## src/rtl/pc_fetch_pkg.sv

```systemverilog
// rtl/pc_fetch_pkg.sv - shared types, default sizes and helpers for the PC fetch stage
//
// Contents:
//   run_state_e    run-control FSM states (IDLE, RUN, HALT)
//   *_DEF          default PC width, branch offset width and target LUT depth
//   sign_extend32  sign-extends the low 'width' bits of a value to 32 bits
package pc_fetch_pkg;

    localparam int PC_W_DEF      = 10;
    localparam int OFS_W_DEF     = 6;
    localparam int LUT_DEPTH_DEF = 8;

    typedef enum logic [1:0] {
        IDLE = 2'd0,
        RUN  = 2'd1,
        HALT = 2'd2
    } run_state_e;

    // Shift the field to the top of the word, then arithmetic-shift it back
    // so the field's MSB fills every upper bit.
    function automatic logic [31:0] sign_extend32(input logic [31:0] val,
                                                  input int unsigned width);
        logic signed [31:0] t;
        t = signed'(val << (32 - width));
        return unsigned'(t >>> (32 - width));
    endfunction

endpackage

```

## src/rtl/branch_lut.sv

```systemverilog
// rtl/branch_lut.sv - branch-target lookup table, one sync write port, one async read port
//
// Ports:
//   clk       system clock, rising edge
//   reset_n   asynchronous active-low reset; clears every entry to 0
//   i_we      write enable
//   i_waddr   write index
//   i_wdata   write data (branch target)
//   i_raddr   read index
//   o_rdata   combinational read data
//
// Same-index write and read in one cycle returns the old entry; the new
// value appears after the clock edge.
module branch_lut #(
    parameter int DEPTH = 8,
    parameter int DW    = 10
) (
    input  logic                     clk,
    input  logic                     reset_n,
    input  logic                     i_we,
    input  logic [$clog2(DEPTH)-1:0] i_waddr,
    input  logic [DW-1:0]            i_wdata,
    input  logic [$clog2(DEPTH)-1:0] i_raddr,
    output logic [DW-1:0]            o_rdata
);

    logic [DW-1:0] r_mem [DEPTH];

    always_ff @(posedge clk or negedge reset_n) begin
        if (!reset_n) begin
            for (int i = 0; i < DEPTH; i++) begin
                r_mem[i] <= '0;
            end
        end else if (i_we) begin
            r_mem[i_waddr] <= i_wdata;
        end
    end

    assign o_rdata = r_mem[i_raddr];

endmodule

```

## src/rtl/pc_fetch_ctrl.sv

```systemverilog
// rtl/pc_fetch_ctrl.sv - program counter and run-control FSM feeding instruction fetch
//
// Ports:
//   clk, reset_n     clock (rising edge) and asynchronous active-low reset
//   start            1-cycle pulse; (re)launches the program at address 0
//   stall            hold pc and ignore the branch this cycle
//   do_branch        branch taken for the instruction at pc
//   is_lookup        branch target comes from the LUT instead of pc+offset
//   is_done          instruction at pc is DONE; enter HALT
//   br_field         signed relative offset, or LUT index in its low bits
//   lut_we/lut_waddr/lut_wdata   LUT write port, accepted in any state
//   pc               instruction-memory address
//   fetch_valid      high while running
//   done             high while halted
//   branch_count     (PC_BRANCH_CNT_EN only) saturating count of taken branches
//
// Optional feature macro: PC_BRANCH_CNT_EN
module pc_fetch_ctrl
    import pc_fetch_pkg::*;
#(
    parameter int PC_W      = PC_W_DEF,
    parameter int OFS_W     = OFS_W_DEF,
    parameter int LUT_DEPTH = LUT_DEPTH_DEF
) (
    input  logic                         clk,
    input  logic                         reset_n,
    input  logic                         start,
    input  logic                         stall,
    input  logic                         do_branch,
    input  logic                         is_lookup,
    input  logic                         is_done,
    input  logic [OFS_W-1:0]             br_field,
    input  logic                         lut_we,
    input  logic [$clog2(LUT_DEPTH)-1:0] lut_waddr,
    input  logic [PC_W-1:0]              lut_wdata,
    output logic [PC_W-1:0]              pc,
    output logic                         fetch_valid,
    output logic                         done
`ifdef PC_BRANCH_CNT_EN
    ,
    output logic [15:0]                  branch_count
`endif
);

    localparam int LUT_AW = $clog2(LUT_DEPTH);

    run_state_e      r_state;
    run_state_e      w_state_nxt;
    logic [PC_W-1:0] r_pc;
    logic [PC_W-1:0] w_pc_nxt;
    logic [PC_W-1:0] w_pc_inc;
    logic [PC_W-1:0] w_pc_rel;
    logic [PC_W-1:0] w_lut_rdata;
    logic [31:0]     w_ofs_ext;
    logic            r_fetch_valid;
    logic            r_done;
    logic            w_branch_taken;
    logic            w_cnt_clear;

    branch_lut #(
        .DEPTH (LUT_DEPTH),
        .DW    (PC_W)
    ) u_branch_lut (
        .clk     (clk),
        .reset_n (reset_n),
        .i_we    (lut_we),
        .i_waddr (lut_waddr),
        .i_wdata (lut_wdata),
        .i_raddr (br_field[LUT_AW-1:0]),
        .o_rdata (w_lut_rdata)
    );

    // Relative target: add in 32 bits then truncate, giving modulo-2^PC_W wrap.
    assign w_ofs_ext = sign_extend32(32'(br_field), OFS_W);
    assign w_pc_rel  = PC_W'(32'(r_pc) + w_ofs_ext);
    assign w_pc_inc  = r_pc + PC_W'(1);

    always_comb begin
        w_state_nxt    = r_state;
        w_pc_nxt       = r_pc;
        w_branch_taken = 1'b0;
        w_cnt_clear    = 1'b0;
        case (r_state)
            IDLE: begin
                if (start) begin
                    w_state_nxt = RUN;
                    w_pc_nxt    = '0;
                    w_cnt_clear = 1'b1;
                end
            end
            RUN: begin
                if (start) begin
                    w_pc_nxt    = '0;
                    w_cnt_clear = 1'b1;
                end else if (stall) begin
                    w_pc_nxt = r_pc;
                end else if (is_done) begin
                    w_state_nxt = HALT;
                end else if (do_branch) begin
                    w_branch_taken = 1'b1;
                    w_pc_nxt       = is_lookup ? w_lut_rdata : w_pc_rel;
                end else begin
                    w_pc_nxt = w_pc_inc;
                end
            end
            HALT: begin
                if (start) begin
                    w_state_nxt = RUN;
                    w_pc_nxt    = '0;
                    w_cnt_clear = 1'b1;
                end
            end
            default: begin
                w_state_nxt = IDLE;
                w_pc_nxt    = '0;
            end
        endcase
    end

    // Status outputs are registered from the next state so they switch on
    // the same edge as the state itself.
    always_ff @(posedge clk or negedge reset_n) begin
        if (!reset_n) begin
            r_state       <= IDLE;
            r_pc          <= '0;
            r_fetch_valid <= 1'b0;
            r_done        <= 1'b0;
        end else begin
            r_state       <= w_state_nxt;
            r_pc          <= w_pc_nxt;
            r_fetch_valid <= (w_state_nxt == RUN);
            r_done        <= (w_state_nxt == HALT);
        end
    end

    assign pc          = r_pc;
    assign fetch_valid = r_fetch_valid;
    assign done        = r_done;

`ifdef PC_BRANCH_CNT_EN
    logic [15:0] r_branch_count;

    always_ff @(posedge clk or negedge reset_n) begin
        if (!reset_n) begin
            r_branch_count <= '0;
        end else if (w_cnt_clear) begin
            r_branch_count <= '0;
        end else if (w_branch_taken && (r_branch_count != 16'hFFFF)) begin
            r_branch_count <= r_branch_count + 16'd1;
        end
    end

    assign branch_count = r_branch_count;
`else
    logic w_unused_cnt;
    assign w_unused_cnt = w_branch_taken ^ w_cnt_clear;
`endif

endmodule
```

## config.mk

```make
export PLATFORM = asap7
export DESIGN_NAME = pc_fetch_ctrl
export DESIGN_NICKNAME = d
export VERILOG_FILES = /design/src/rtl/pc_fetch_pkg.sv /design/src/rtl/branch_lut.sv /design/src/rtl/pc_fetch_ctrl.sv
export SDC_FILE = /design/constraint.sdc
export NUM_CORES = 1
export LEC_CHECK = 0
export BUFFER_PORTS_ARGS = -buffer_cell BUFx4_ASAP7_75t_R
export CAP_MARGIN = 20
export CORE_MARGIN = 2
export CORE_UTILIZATION = 66
export CORNER = WC
export CTS_CLUSTER_DIAMETER = 30
export CTS_CLUSTER_SIZE = 20
export DETAILED_ROUTE_END_ITERATION = 10
export PLACE_DENSITY = 0.88
export SLEW_MARGIN = 0
export SYNTH_ARGS = -nofsm -noshare
export SYNTH_HDL_FRONTEND = slang
export SYNTH_SLANG_ARGS = --single-unit
```

## constraint.sdc

```tcl
# times in ps, capacitances in fF
create_clock -name clk -period 1150 [get_ports clk]
set_clock_uncertainty 15 [all_clocks]
set_input_delay 230 -clock clk [delete_from_list [all_inputs] [get_ports clk]]
set_output_delay 230 -clock clk [all_outputs]
set_load 1 [all_outputs]
```

# After elaboration in Yosys (flattened, before gate mapping)

Index checks and enable logic that the tools add are counted.

Flip-flop bits (word level): 94
Input port bits: 27
Output and inout bits: 12
Logic and storage cells: 48

$add $sub $neg: 2
Order comparisons: 3
Equal/unequal tests: 7
Multiplexer cells: 18
Bitwise operators: 2
Reduce and logical (&&, ||, !) cells: 4

Operators by type and width:

| cell                    | number |
|---|---|
| $mux W10                | 9 |
| $bwmux W80              | 1 |
| $bmux W10 S3            | 1 |
| $demux W10 S3           | 1 |
| $pmux W10 S2            | 1 |
| $add A10 B1 Y10 const B | 1 |
| $add A10 B6 Y10         | 1 |
| $ge A4 B4 Y1 const B    | 2 |
| $mux W2                 | 4 |
| $not A3 Y4              | 2 |
| $ne A3 B3 Y1 const B    | 2 |
| $eq A2 B1 Y1 const B    | 2 |
| $eq A2 B2 Y1 const B    | 2 |
| $lt A4 B1 Y1 const B    | 1 |
| $pmux W2 S2             | 1 |
| $reduce_and A3 Y1       | 1 |
| $logic_not A2 Y1        | 1 |
| $ne A2 B1 Y1 const B    | 1 |
| $reduce_or A2 Y1        | 1 |
| $logic_and A1 B1 Y1     | 1 |

# Logic depth before layout (Yosys ltp)

Gate-level depths: netlist of run 1.

Word-level depth: 10
Mapped depth: 13

# Hierarchy

Synthesis of run 1 repeated with hierarchy kept, for this count alone.

Cell total of the unflattened synthesis: 597
Area total of the unflattened synthesis: 80.963 µm²

By module, submodules not included:

| module        | times used | cells an instance | area an instance (µm²) | seq. area each (µm²) |
|---|---|---|---|---|
| branch_lut    | 1          | 414               | 59.807                 | 30.326 |
| pc_fetch_ctrl | 1          | 183               | 21.156                 | 4.549 |

# Worst setup path after synthesis of run 1

OpenSTA, ideal clock, no wires.

Path type: input -> register
Start point: input port br_field[0]
End point: register r_pc[6], in the netlist pc[6]
Library setup time: 35.8 ps
Arrival time: 752.5 ps
Data required time: 1099.2 ps
Path slack: 346.6 ps
Cell stages on the path: 13
Path buffers: 3
Cells stage by stage: BUFx3 -> BUFx2 -> BUFx2 -> AND2x2 -> FAx1 -> INVx1 -> MAJx2 -> OA221x2 -> AOI211x1 -> OA21x2 -> OA31x2 -> OA21x2 -> AO221x1

Longest elaborated chain between the ends: 10
Elaborated cells between the ends (all ways): 11
Classes of those cells: 1 x add/sub; 9 x mux; 1 x bitwise

Ends and longest elaborated chain:

| element                                                                 | line                 | RTL |
|---|---|---|
| start: declaration                                                      | pc_fetch_ctrl.sv:32  | `input logic [OFS_W-1:0] br_field,` |
| parallel branches: the longest is 4 deep, another holds $add A10 B6 Y10 | --                   |  |
| $mux W10 *                                                              | pc_fetch_ctrl.sv:101 | `w_pc_nxt = is_lookup ? w_lut_rdata : w_pc_rel;` |
| $mux W10 *                                                              | pc_fetch_ctrl.sv:99  | `end else if (do_branch) begin` |
| $mux W10 *                                                              | pc_fetch_ctrl.sv:97  | `end else if (is_done) begin` |
| $mux W10 *                                                              | pc_fetch_ctrl.sv:95  | `end else if (stall) begin` |
| $mux W10 *                                                              | pc_fetch_ctrl.sv:92  | `if (start) begin` |
| $pmux W10 S2 *                                                          | pc_fetch_ctrl.sv:83  | `case (r_state)` |
| end signal: assignment                                                  | pc_fetch_ctrl.sv:130 | `r_pc <= w_pc_nxt;` |
| end: declaration                                                        | pc_fetch_ctrl.sv:49  | `logic [PC_W-1:0] r_pc;` |

Every way passes the cells marked *. The select of a mux whose other input is x is not followed.
A chain may end at the register's enable or synchronous reset.

# Final worst setup path of run 1

Start point: input port br_field[0]
End point: register r_pc[5], in the netlist pc[5]

The elaborated chain is that of the path after synthesis.

==> results of run 1 <==
==> metrics by stage <==
| stage | setup WS [ps] | hold slack [ps] |
|---|---|---|
| after global routing | 393.4 | 90.14 |
| after CTS | 421.8 | 86.93 |
| after floorplan | 346.6 | 84.32 |
| final | 405.2 | 86.41 |
| after detailed placement | 318.3 | 87.41 |
| after global placement | 326.8 | 86.79 |
==> power by group through the flow <==
stage	clock, mW	sequential (mW)	combinational, mW
2_1_floorplan	0	0.0919	0.0494
3_3_place_gp	0	0.0932	0.0570
3_5_place_dp	0	0.0934	0.0582
4_1_cts	0.0467	0.0918	0.0585
5_1_grt	0.0491	0.0927	0.0618
6_report	0.0465	0.0919	0.0589
==> worst min-delay path: cells and delay by family, from the launching register on <==
family,cells,cell delay [ps]
simple gates,1,16
flops,1,89
compound gates,1,24
==> Yosys cell counts, types with 15 or more instances <==
master,n,share of area
OA21x2,35,0.045
INVx1,52,0.029
AO21x1,103,0.11
OA211x2,36,0.053
NAND2x1,50,0.055
DFFASRHQNx1,92,0.44
BUFx2,36,0.033
OR3x1,15,0.016
AND2x2,17,0.019
NOR2x1,66,0.072
==> cell type report <==
cell class | count | area [um^2]
Multi-Input combinational cell | 398 | 39.35
Sequential cell | 92 | 34.88
Fill cell | 624 | 28.21
Timing Repair Buffer | 47 | 4.534
Tie cell | 92 | 4.024
Inverter | 57 | 2.566
Tap cell | 80 | 2.333
Clock buffer | 14 | 1.750
Clock inverter | 2 | 0.1604
==> sequential cells by signal (all words and copies together) (netlist names) <==
name / cells
pc: 10
u_branch_lut.r_mem: 80
fetch_valid: 1
done: 1
==> cells by family (layout without fill, tap and decap cells) <==
logic type	count (synthesis)	count (layout)	share of synthesized area
AOI/OAI and AO/OA	202	202	0.2591
xor gates and xnor gates	13	13	0.02652
adders and majority gates	3	3	0.005852
buffers and inverters	96	120	0.06840
DFF	92	92	0.4375
other	1	92	0.0005486
and+or+nand+nor	180	180	0.2021
==> final timing paths <==
check / from / end / depth (start not counted)
worst max-delay path: br_field[0] / pc[5] / 9
worst min-delay path: u_branch_lut.r_mem[57] / u_branch_lut.r_mem[57] / 2
worst max register to register: pc[0] / pc[6] / 11
worst min register to register: u_branch_lut.r_mem[57] / u_branch_lut.r_mem[57] / 2
max in group asynchronous: reset_n / u_branch_lut.r_mem[69] / 2
min in group asynchronous: reset_n / done / 1
==> routing by layer <==
metal,global-route usage,vias to the layer above
M7,0,-
M5,0.02478,2
M6,0,0
M4,0.01783,41
M2,0.1998,3124
M3,0.1837,437
M1,-,2107
==> out/metrics.yaml, run 1 <==
run_status:
  status: "finished, final reports clean"
power:
  p_switching_mw: 0.06041
  p_sw_frac: 0.3062
  combPwrFrac: 0.298
  p_clk_frac: 0.236
  power_mw: 0.1973
  power_frac_seq: 0.466
  peakVddDrop_mv: 1.296
  p_int_mw: 0.1361
  power_density_nw_per_um2: 2202
  leakagePower_nw: 812.5
global_route:
  first_global_vias: 5172
  grt_overflow: 0
  grt_max_degree: 64
  gr-usage-all-layers: 0.08775
  grt_pass1_wl_um: 2632
worst_setup_path:
  crit_path_end_kind: "flop"
  cp_slowest_cell: "INVx1"
  required_ps: 1201
  crit_family: "compound AO/OA/AOI/OAI gates"
  path_class: "primary input to flop"
  cp-start-kind: "primary input"
  path_buf_inv: 2
  cp_data_arrival_time_ps: 796
  path_cells: "BUFx4, INVx1, OA211x2, AO21x1, OR2x2, OA211x2, AO21x1, NAND2x1, AO32x1"
  reg2reg_setup_slack_ps: 531
  max_stage_delay_ps: 144
  cp_max_fo: 63
routing:
  detail_route.vias_per_cell: 7.303
  routed_wl_um: 1616
  first_iter_violations: 242
  wl_per_cell_um: 2.066
  wl_m4_um: 197
  detail_route.first_pass.iterations: 4
  ant_nets: 0
  m2_length_um: 532
  drcViolationCount: 0
  vias: 5711
  m3WireLength_um: 840
finish:
  final_nets: 725
  instances_no_fill: 782
  layout-drive-gt1-share: 0.2621
  antennaDiodeCount: 0
  fin_util: 0.7605
  final_cell_mix: "103 x AO21x1, 92 x DFFASRHQNx1, 92 x TIEHIx1"
  final_common_cell: "AO21x1"
  areaGrowthSynthToFinish_pct: 12.38
  design_area_um2: 89.59
place:
  hpwlAfterDp_um: 1099
  dp_cells: 766
  placed_area_um2: 87.68
  portBuffers: 38
  gp_congestion: 0.5675
clock_network:
  clock_path_buffers: 2
  cts.sinks: 92
  cts_resized: 0
  clk_pin_slew_ps: 38
  cts_root_buf: "BUFx4"
  cts_max_level: 3
  cts_setup_buffers: 0
  clock_latency_ps: 95
  holdBufCountCts: 0
  cts_buffers: 9
  cts_tree: "built"
floorplan:
  die_x_um: 14.99
  design.portCount: 39
  initial_core_util: 0.6767
  fp-row-count: 40
  die_y_um: 14.99
  die_area_um2: 224.7
  core_um2: 117.8
timing:
  slew_headroom: 0.2907
  max_freq_mhz: 1343
  final.min_clock_period_ps: 744.8
  min_period_over_period: 0.6477
  drv_slew: 0
  hold_viol: 0
  rsz0062_at_grt: "no"
  setup_violations: 0
  setup-tns-final_ps: 0
  worstMarginPinSlew_ps: 227.0
yosys:
  synth_seq_cells: 92
  synthCells: 587
  ys.warnings.count: 1
  ys_async_sr_fraction: 1.000
  syn-cell-area_um2: 79.72
  synth_cell_type_count: 36
  avgSynthCellArea_um2: 0.1358
  synth_ff_type: "DFFASRHQNx1"
  ys_seq_area_frac: 0.4375
flow_run:
  drv.max_cap_violation_count: 0
min_path:
  min_path_type: "flop to flop"
Power figures use the tool's default switching activity.
==> run 2: changes to the inputs <==
--- a/config.mk
+++ b/config.mk
@@ -8,12 +8,12 @@
 export BUFFER_PORTS_ARGS = -buffer_cell BUFx4_ASAP7_75t_R
 export CAP_MARGIN = 20
 export CORE_MARGIN = 2
-export CORE_UTILIZATION = 66
+export CORE_UTILIZATION = 61
 export CORNER = WC
 export CTS_CLUSTER_DIAMETER = 30
 export CTS_CLUSTER_SIZE = 20
 export DETAILED_ROUTE_END_ITERATION = 10
-export PLACE_DENSITY = 0.88
+export PLACE_DENSITY = 0.82
 export SLEW_MARGIN = 0
 export SYNTH_ARGS = -nofsm -noshare
 export SYNTH_HDL_FRONTEND = slang
==> constraint.sdc (replaced) <==
# times in ps, capacitances in fF
create_clock -name clk -period 770 [get_ports clk]
set_clock_uncertainty 15 [all_clocks]
set_input_delay 154 -clock clk [delete_from_list [all_inputs] [get_ports clk]]
set_output_delay 154 -clock clk [all_outputs]
set_load 1 [all_outputs]
==> run 2 against run 1 <==
Sequential cell count is the same; non-clock buffer count grew 3; sequential share of layout area grew 0.070 points; critical path depth grew 2; die area grew 6.0%; sequential power grew 49%; clock power grew 23%; clock-buffer cell count shrank 2; combinational power grew 49%; final area shrank 0.18%; hold slack lost 1.2 ps; critical path type is now flop to flop; largest cell class unchanged.
==> out/metrics.yaml, run 2 (synthesis gave the netlist of run 1 again) <==
run_status:
  status: "finished, final reports clean"  # unchanged
worst_setup_path:
  r2r-end: "pc[6]"  # unchanged
  critPathCapture: "pc[6]"  # was pc[5]
  startpoint: "pc[0]"  # was br_field[0]
  crit_path_end_kind: "flop"  # unchanged
  reg2reg_setup_slack_ps: 155  # was 531 ps
  path_buf_inv: 2  # unchanged
  required_ps: 844  # was 1201 ps
  path_class: "flop to flop"  # was primary input to flop
  ff2ff_path_depth: 11  # unchanged
  cp.depth: 11  # was 9
  cp_max_fo: 7  # was 63
  crit_family: "compound AO/OA/AOI/OAI gates"  # unchanged
  cp_data_arrival_time_ps: 689  # was 796 ps
  cp-start-kind: "flop"  # was primary input
  max_stage_delay_ps: 110  # was 144 ps
  path_cells: "INVx2, AND2x2, FAx1, INVx1, MAJx2, OA221x2, AOI211x1, NOR3x1, OA31x2, OA211x2, AO221x1"  # was BUFx4, INVx1, OA211x2, AO21x1, OR2x2, OA211x2, AO21x1, NAND2x1, AO32x1
  cp_slowest_cell: "DFFASRHQNx1"  # was INVx1
  regToRegStartpoint: "pc[0]"  # unchanged
routing:
  first_iter_violations: 171  # was 242
  wl_per_cell_um: 2.065  # was 2.066 um
  detail_route.first_pass.iterations: 4  # unchanged
  detail_route.vias_per_cell: 7.262  # was 7.303
  vias: 5715  # was 5711
  routed_wl_um: 1625  # was 1616 um
  ant_nets: 0  # unchanged
  drcViolationCount: 0  # unchanged
floorplan:
  die_x_um: 15.43  # was 14.99 um
  design.portCount: 39  # unchanged
  die_y_um: 15.43  # was 14.99 um
  die_area_um2: 238.1  # was 224.7 um^2
  core_um2: 125.5  # was 117.8 um^2
  initial_core_util: 0.6351  # was 0.6767
  fp-row-count: 41  # was 40
finish:
  final_common_cell: "AO21x1"  # unchanged
  final_nets: 728  # was 725
  antennaDiodeCount: 0  # unchanged
  fin_util: 0.7124  # was 0.7605
  regArea_um2: 34.88  # unchanged
  instances_no_fill: 787  # was 782
  final_cell_mix: "103 x AO21x1, 92 x DFFASRHQNx1, 92 x TIEHIx1"  # unchanged
  regMostFlops: "u_branch_lut.r_mem"  # unchanged
  layout-drive-gt1-share: 0.2652  # was 0.2621
  nFillCells: 678  # was 624
  multi_input_area_um2: 39.35  # unchanged
  largest_register_ffs: 80  # unchanged
  areaGrowthSynthToFinish_pct: 12.18  # was 12.38%
clock_network:
  clk_pin_slew_ps: 40  # was 38 ps
  cts.sinks: 92  # unchanged
  clock_latency_ps: 95  # about the same
  cts_resized: 0  # unchanged
  cts_buffers: 9  # unchanged
  cts_setup_buffers: 0  # unchanged
  clock_path_buffers: 2  # unchanged
  cts_max_level: 3  # unchanged
  holdBufCountCts: 0  # unchanged
  cts_tree: "built"  # unchanged
  cts_root_buf: "BUFx4"  # unchanged
place:
  portBuffers: 38  # unchanged
  dp_cells: 771  # was 766
  hpwlAfterDp_um: 1138  # was 1099 um
  gp_congestion: 0.5489  # was 0.5675
  post-place-ws_ps: 79.41  # was 318.3 ps
timing:
  hold_viol: 0  # unchanged
  worstMarginPinSlew_ps: 266.3  # was 227.0 ps
  min_period_over_period: 0.7993
  setup_violations: 0  # unchanged
  layout_setup_ws_ps: 154.6  # was 405.2 ps
  slew_headroom: 0.1679  # was 0.2907
  drv_slew: 0  # unchanged
  setup-tns-final_ps: 0  # unchanged
  final.min_clock_period_ps: 615.4
  max_freq_mhz: 1625
  hold_slack_ps: 85.17  # was 86.41 ps
  rsz0062_at_grt: "no"  # unchanged
global_route:
  first_global_vias: 5221  # was 5172
  grt_overflow: 0  # unchanged
  grt_max_degree: 69  # was 64
  gr-usage-all-layers: 0.08269  # was 0.08775
  grt_pass1_wl_um: 2644  # was 2632 um
flow_run:
  drv.max_cap_violation_count: 0  # unchanged
power:
  power_density_nw_per_um2: 3157  # was 2202 nW/um^2
  leakagePower_nw: 805.2  # was 812.5 nW
  peakVddDrop_mv: 1.344  # was 1.296 mV
min_path:
  min_path_type: "primary input to asynchronous set/reset pin"  # was flop to flop
run 2: changes by cell type in the layout (fill, tap and decap cells not counted):
| cell | before | now |
|---|---|---|
| BUFx10 | 2 | 0 |
| BUFx2 | 10 | 13 |
| INVx3 | 1 | 3 |
| BUFx8 | 2 | 0 |
| BUFx3 | 0 | 2 |
run 2: stage by stage:
step / area, um^2 / total power [mW]
after detailed placement: 87.99 / 0.2265
after CTS: 89.43 / 0.2826
final: 89.43 / 0.2824
after global routing: 89.43 / 0.2924
after global placement: 87.99 / 0.2247
after floorplan: 83.70 / 0.2107
run 2: how the worst min path moves through the flow:
stage,start,to,slack (ps),cells after the start
6_report,reset_n,fetch_valid,85,1
5_1_grt,lut_wdata[4],u_branch_lut.r_mem[44],81,2
4_1_cts,lut_wdata[8],u_branch_lut.r_mem[48],86,2
3_5_place_dp,u_branch_lut.r_mem[56],u_branch_lut.r_mem[56],87,2
3_3_place_gp,u_branch_lut.r_mem[39],u_branch_lut.r_mem[39],89,2
2_1_floorplan,u_branch_lut.r_mem[50],u_branch_lut.r_mem[50],84,2
run 2: worst register-to-register path: stages (launching register included):
cell	delay (ps)
DFFASRHQNx1	110
INVx2	34
AND2x2	43
FAx1	45
INVx1	30
MAJx2	55
OA221x2	56
AOI211x1	41
NOR3x1	39
OA31x2	47
OA211x2	50
AO221x1	47
run 2: report_power, final:
group          internal, mW  leakage (nW)  switching (mW)  total, mW
clock network        0.0213          22.3          0.0362     0.0574
registers             0.120           220          0.0168      0.137
logic                0.0494           563          0.0377     0.0876
total                 0.191           805          0.0907      0.282
run 2: layout make-up:
type / instances / area share
tap: 82 / 0.02674
inverter: 57 / 0.02869
sequential: 92 / 0.3900
tie: 92 / 0.04500
multi-input combinational: 398 / 0.4400
clock buffer: 12 / 0.01272
clock inverter: 4 / 0.003424
timing repair buffer: 50 / 0.05347
run 2: metal layers:
metal  wire, um  part of all wire  GRT usage  up-vias
M1            -                 -          -     2113
M2          583              0.36     0.1943     3121
M3          807              0.50     0.1689      443
M4          202              0.12    0.01902       38
M5           32             0.020    0.02015        0
M6            0                 0          0        0
M7            0                 0          0        -
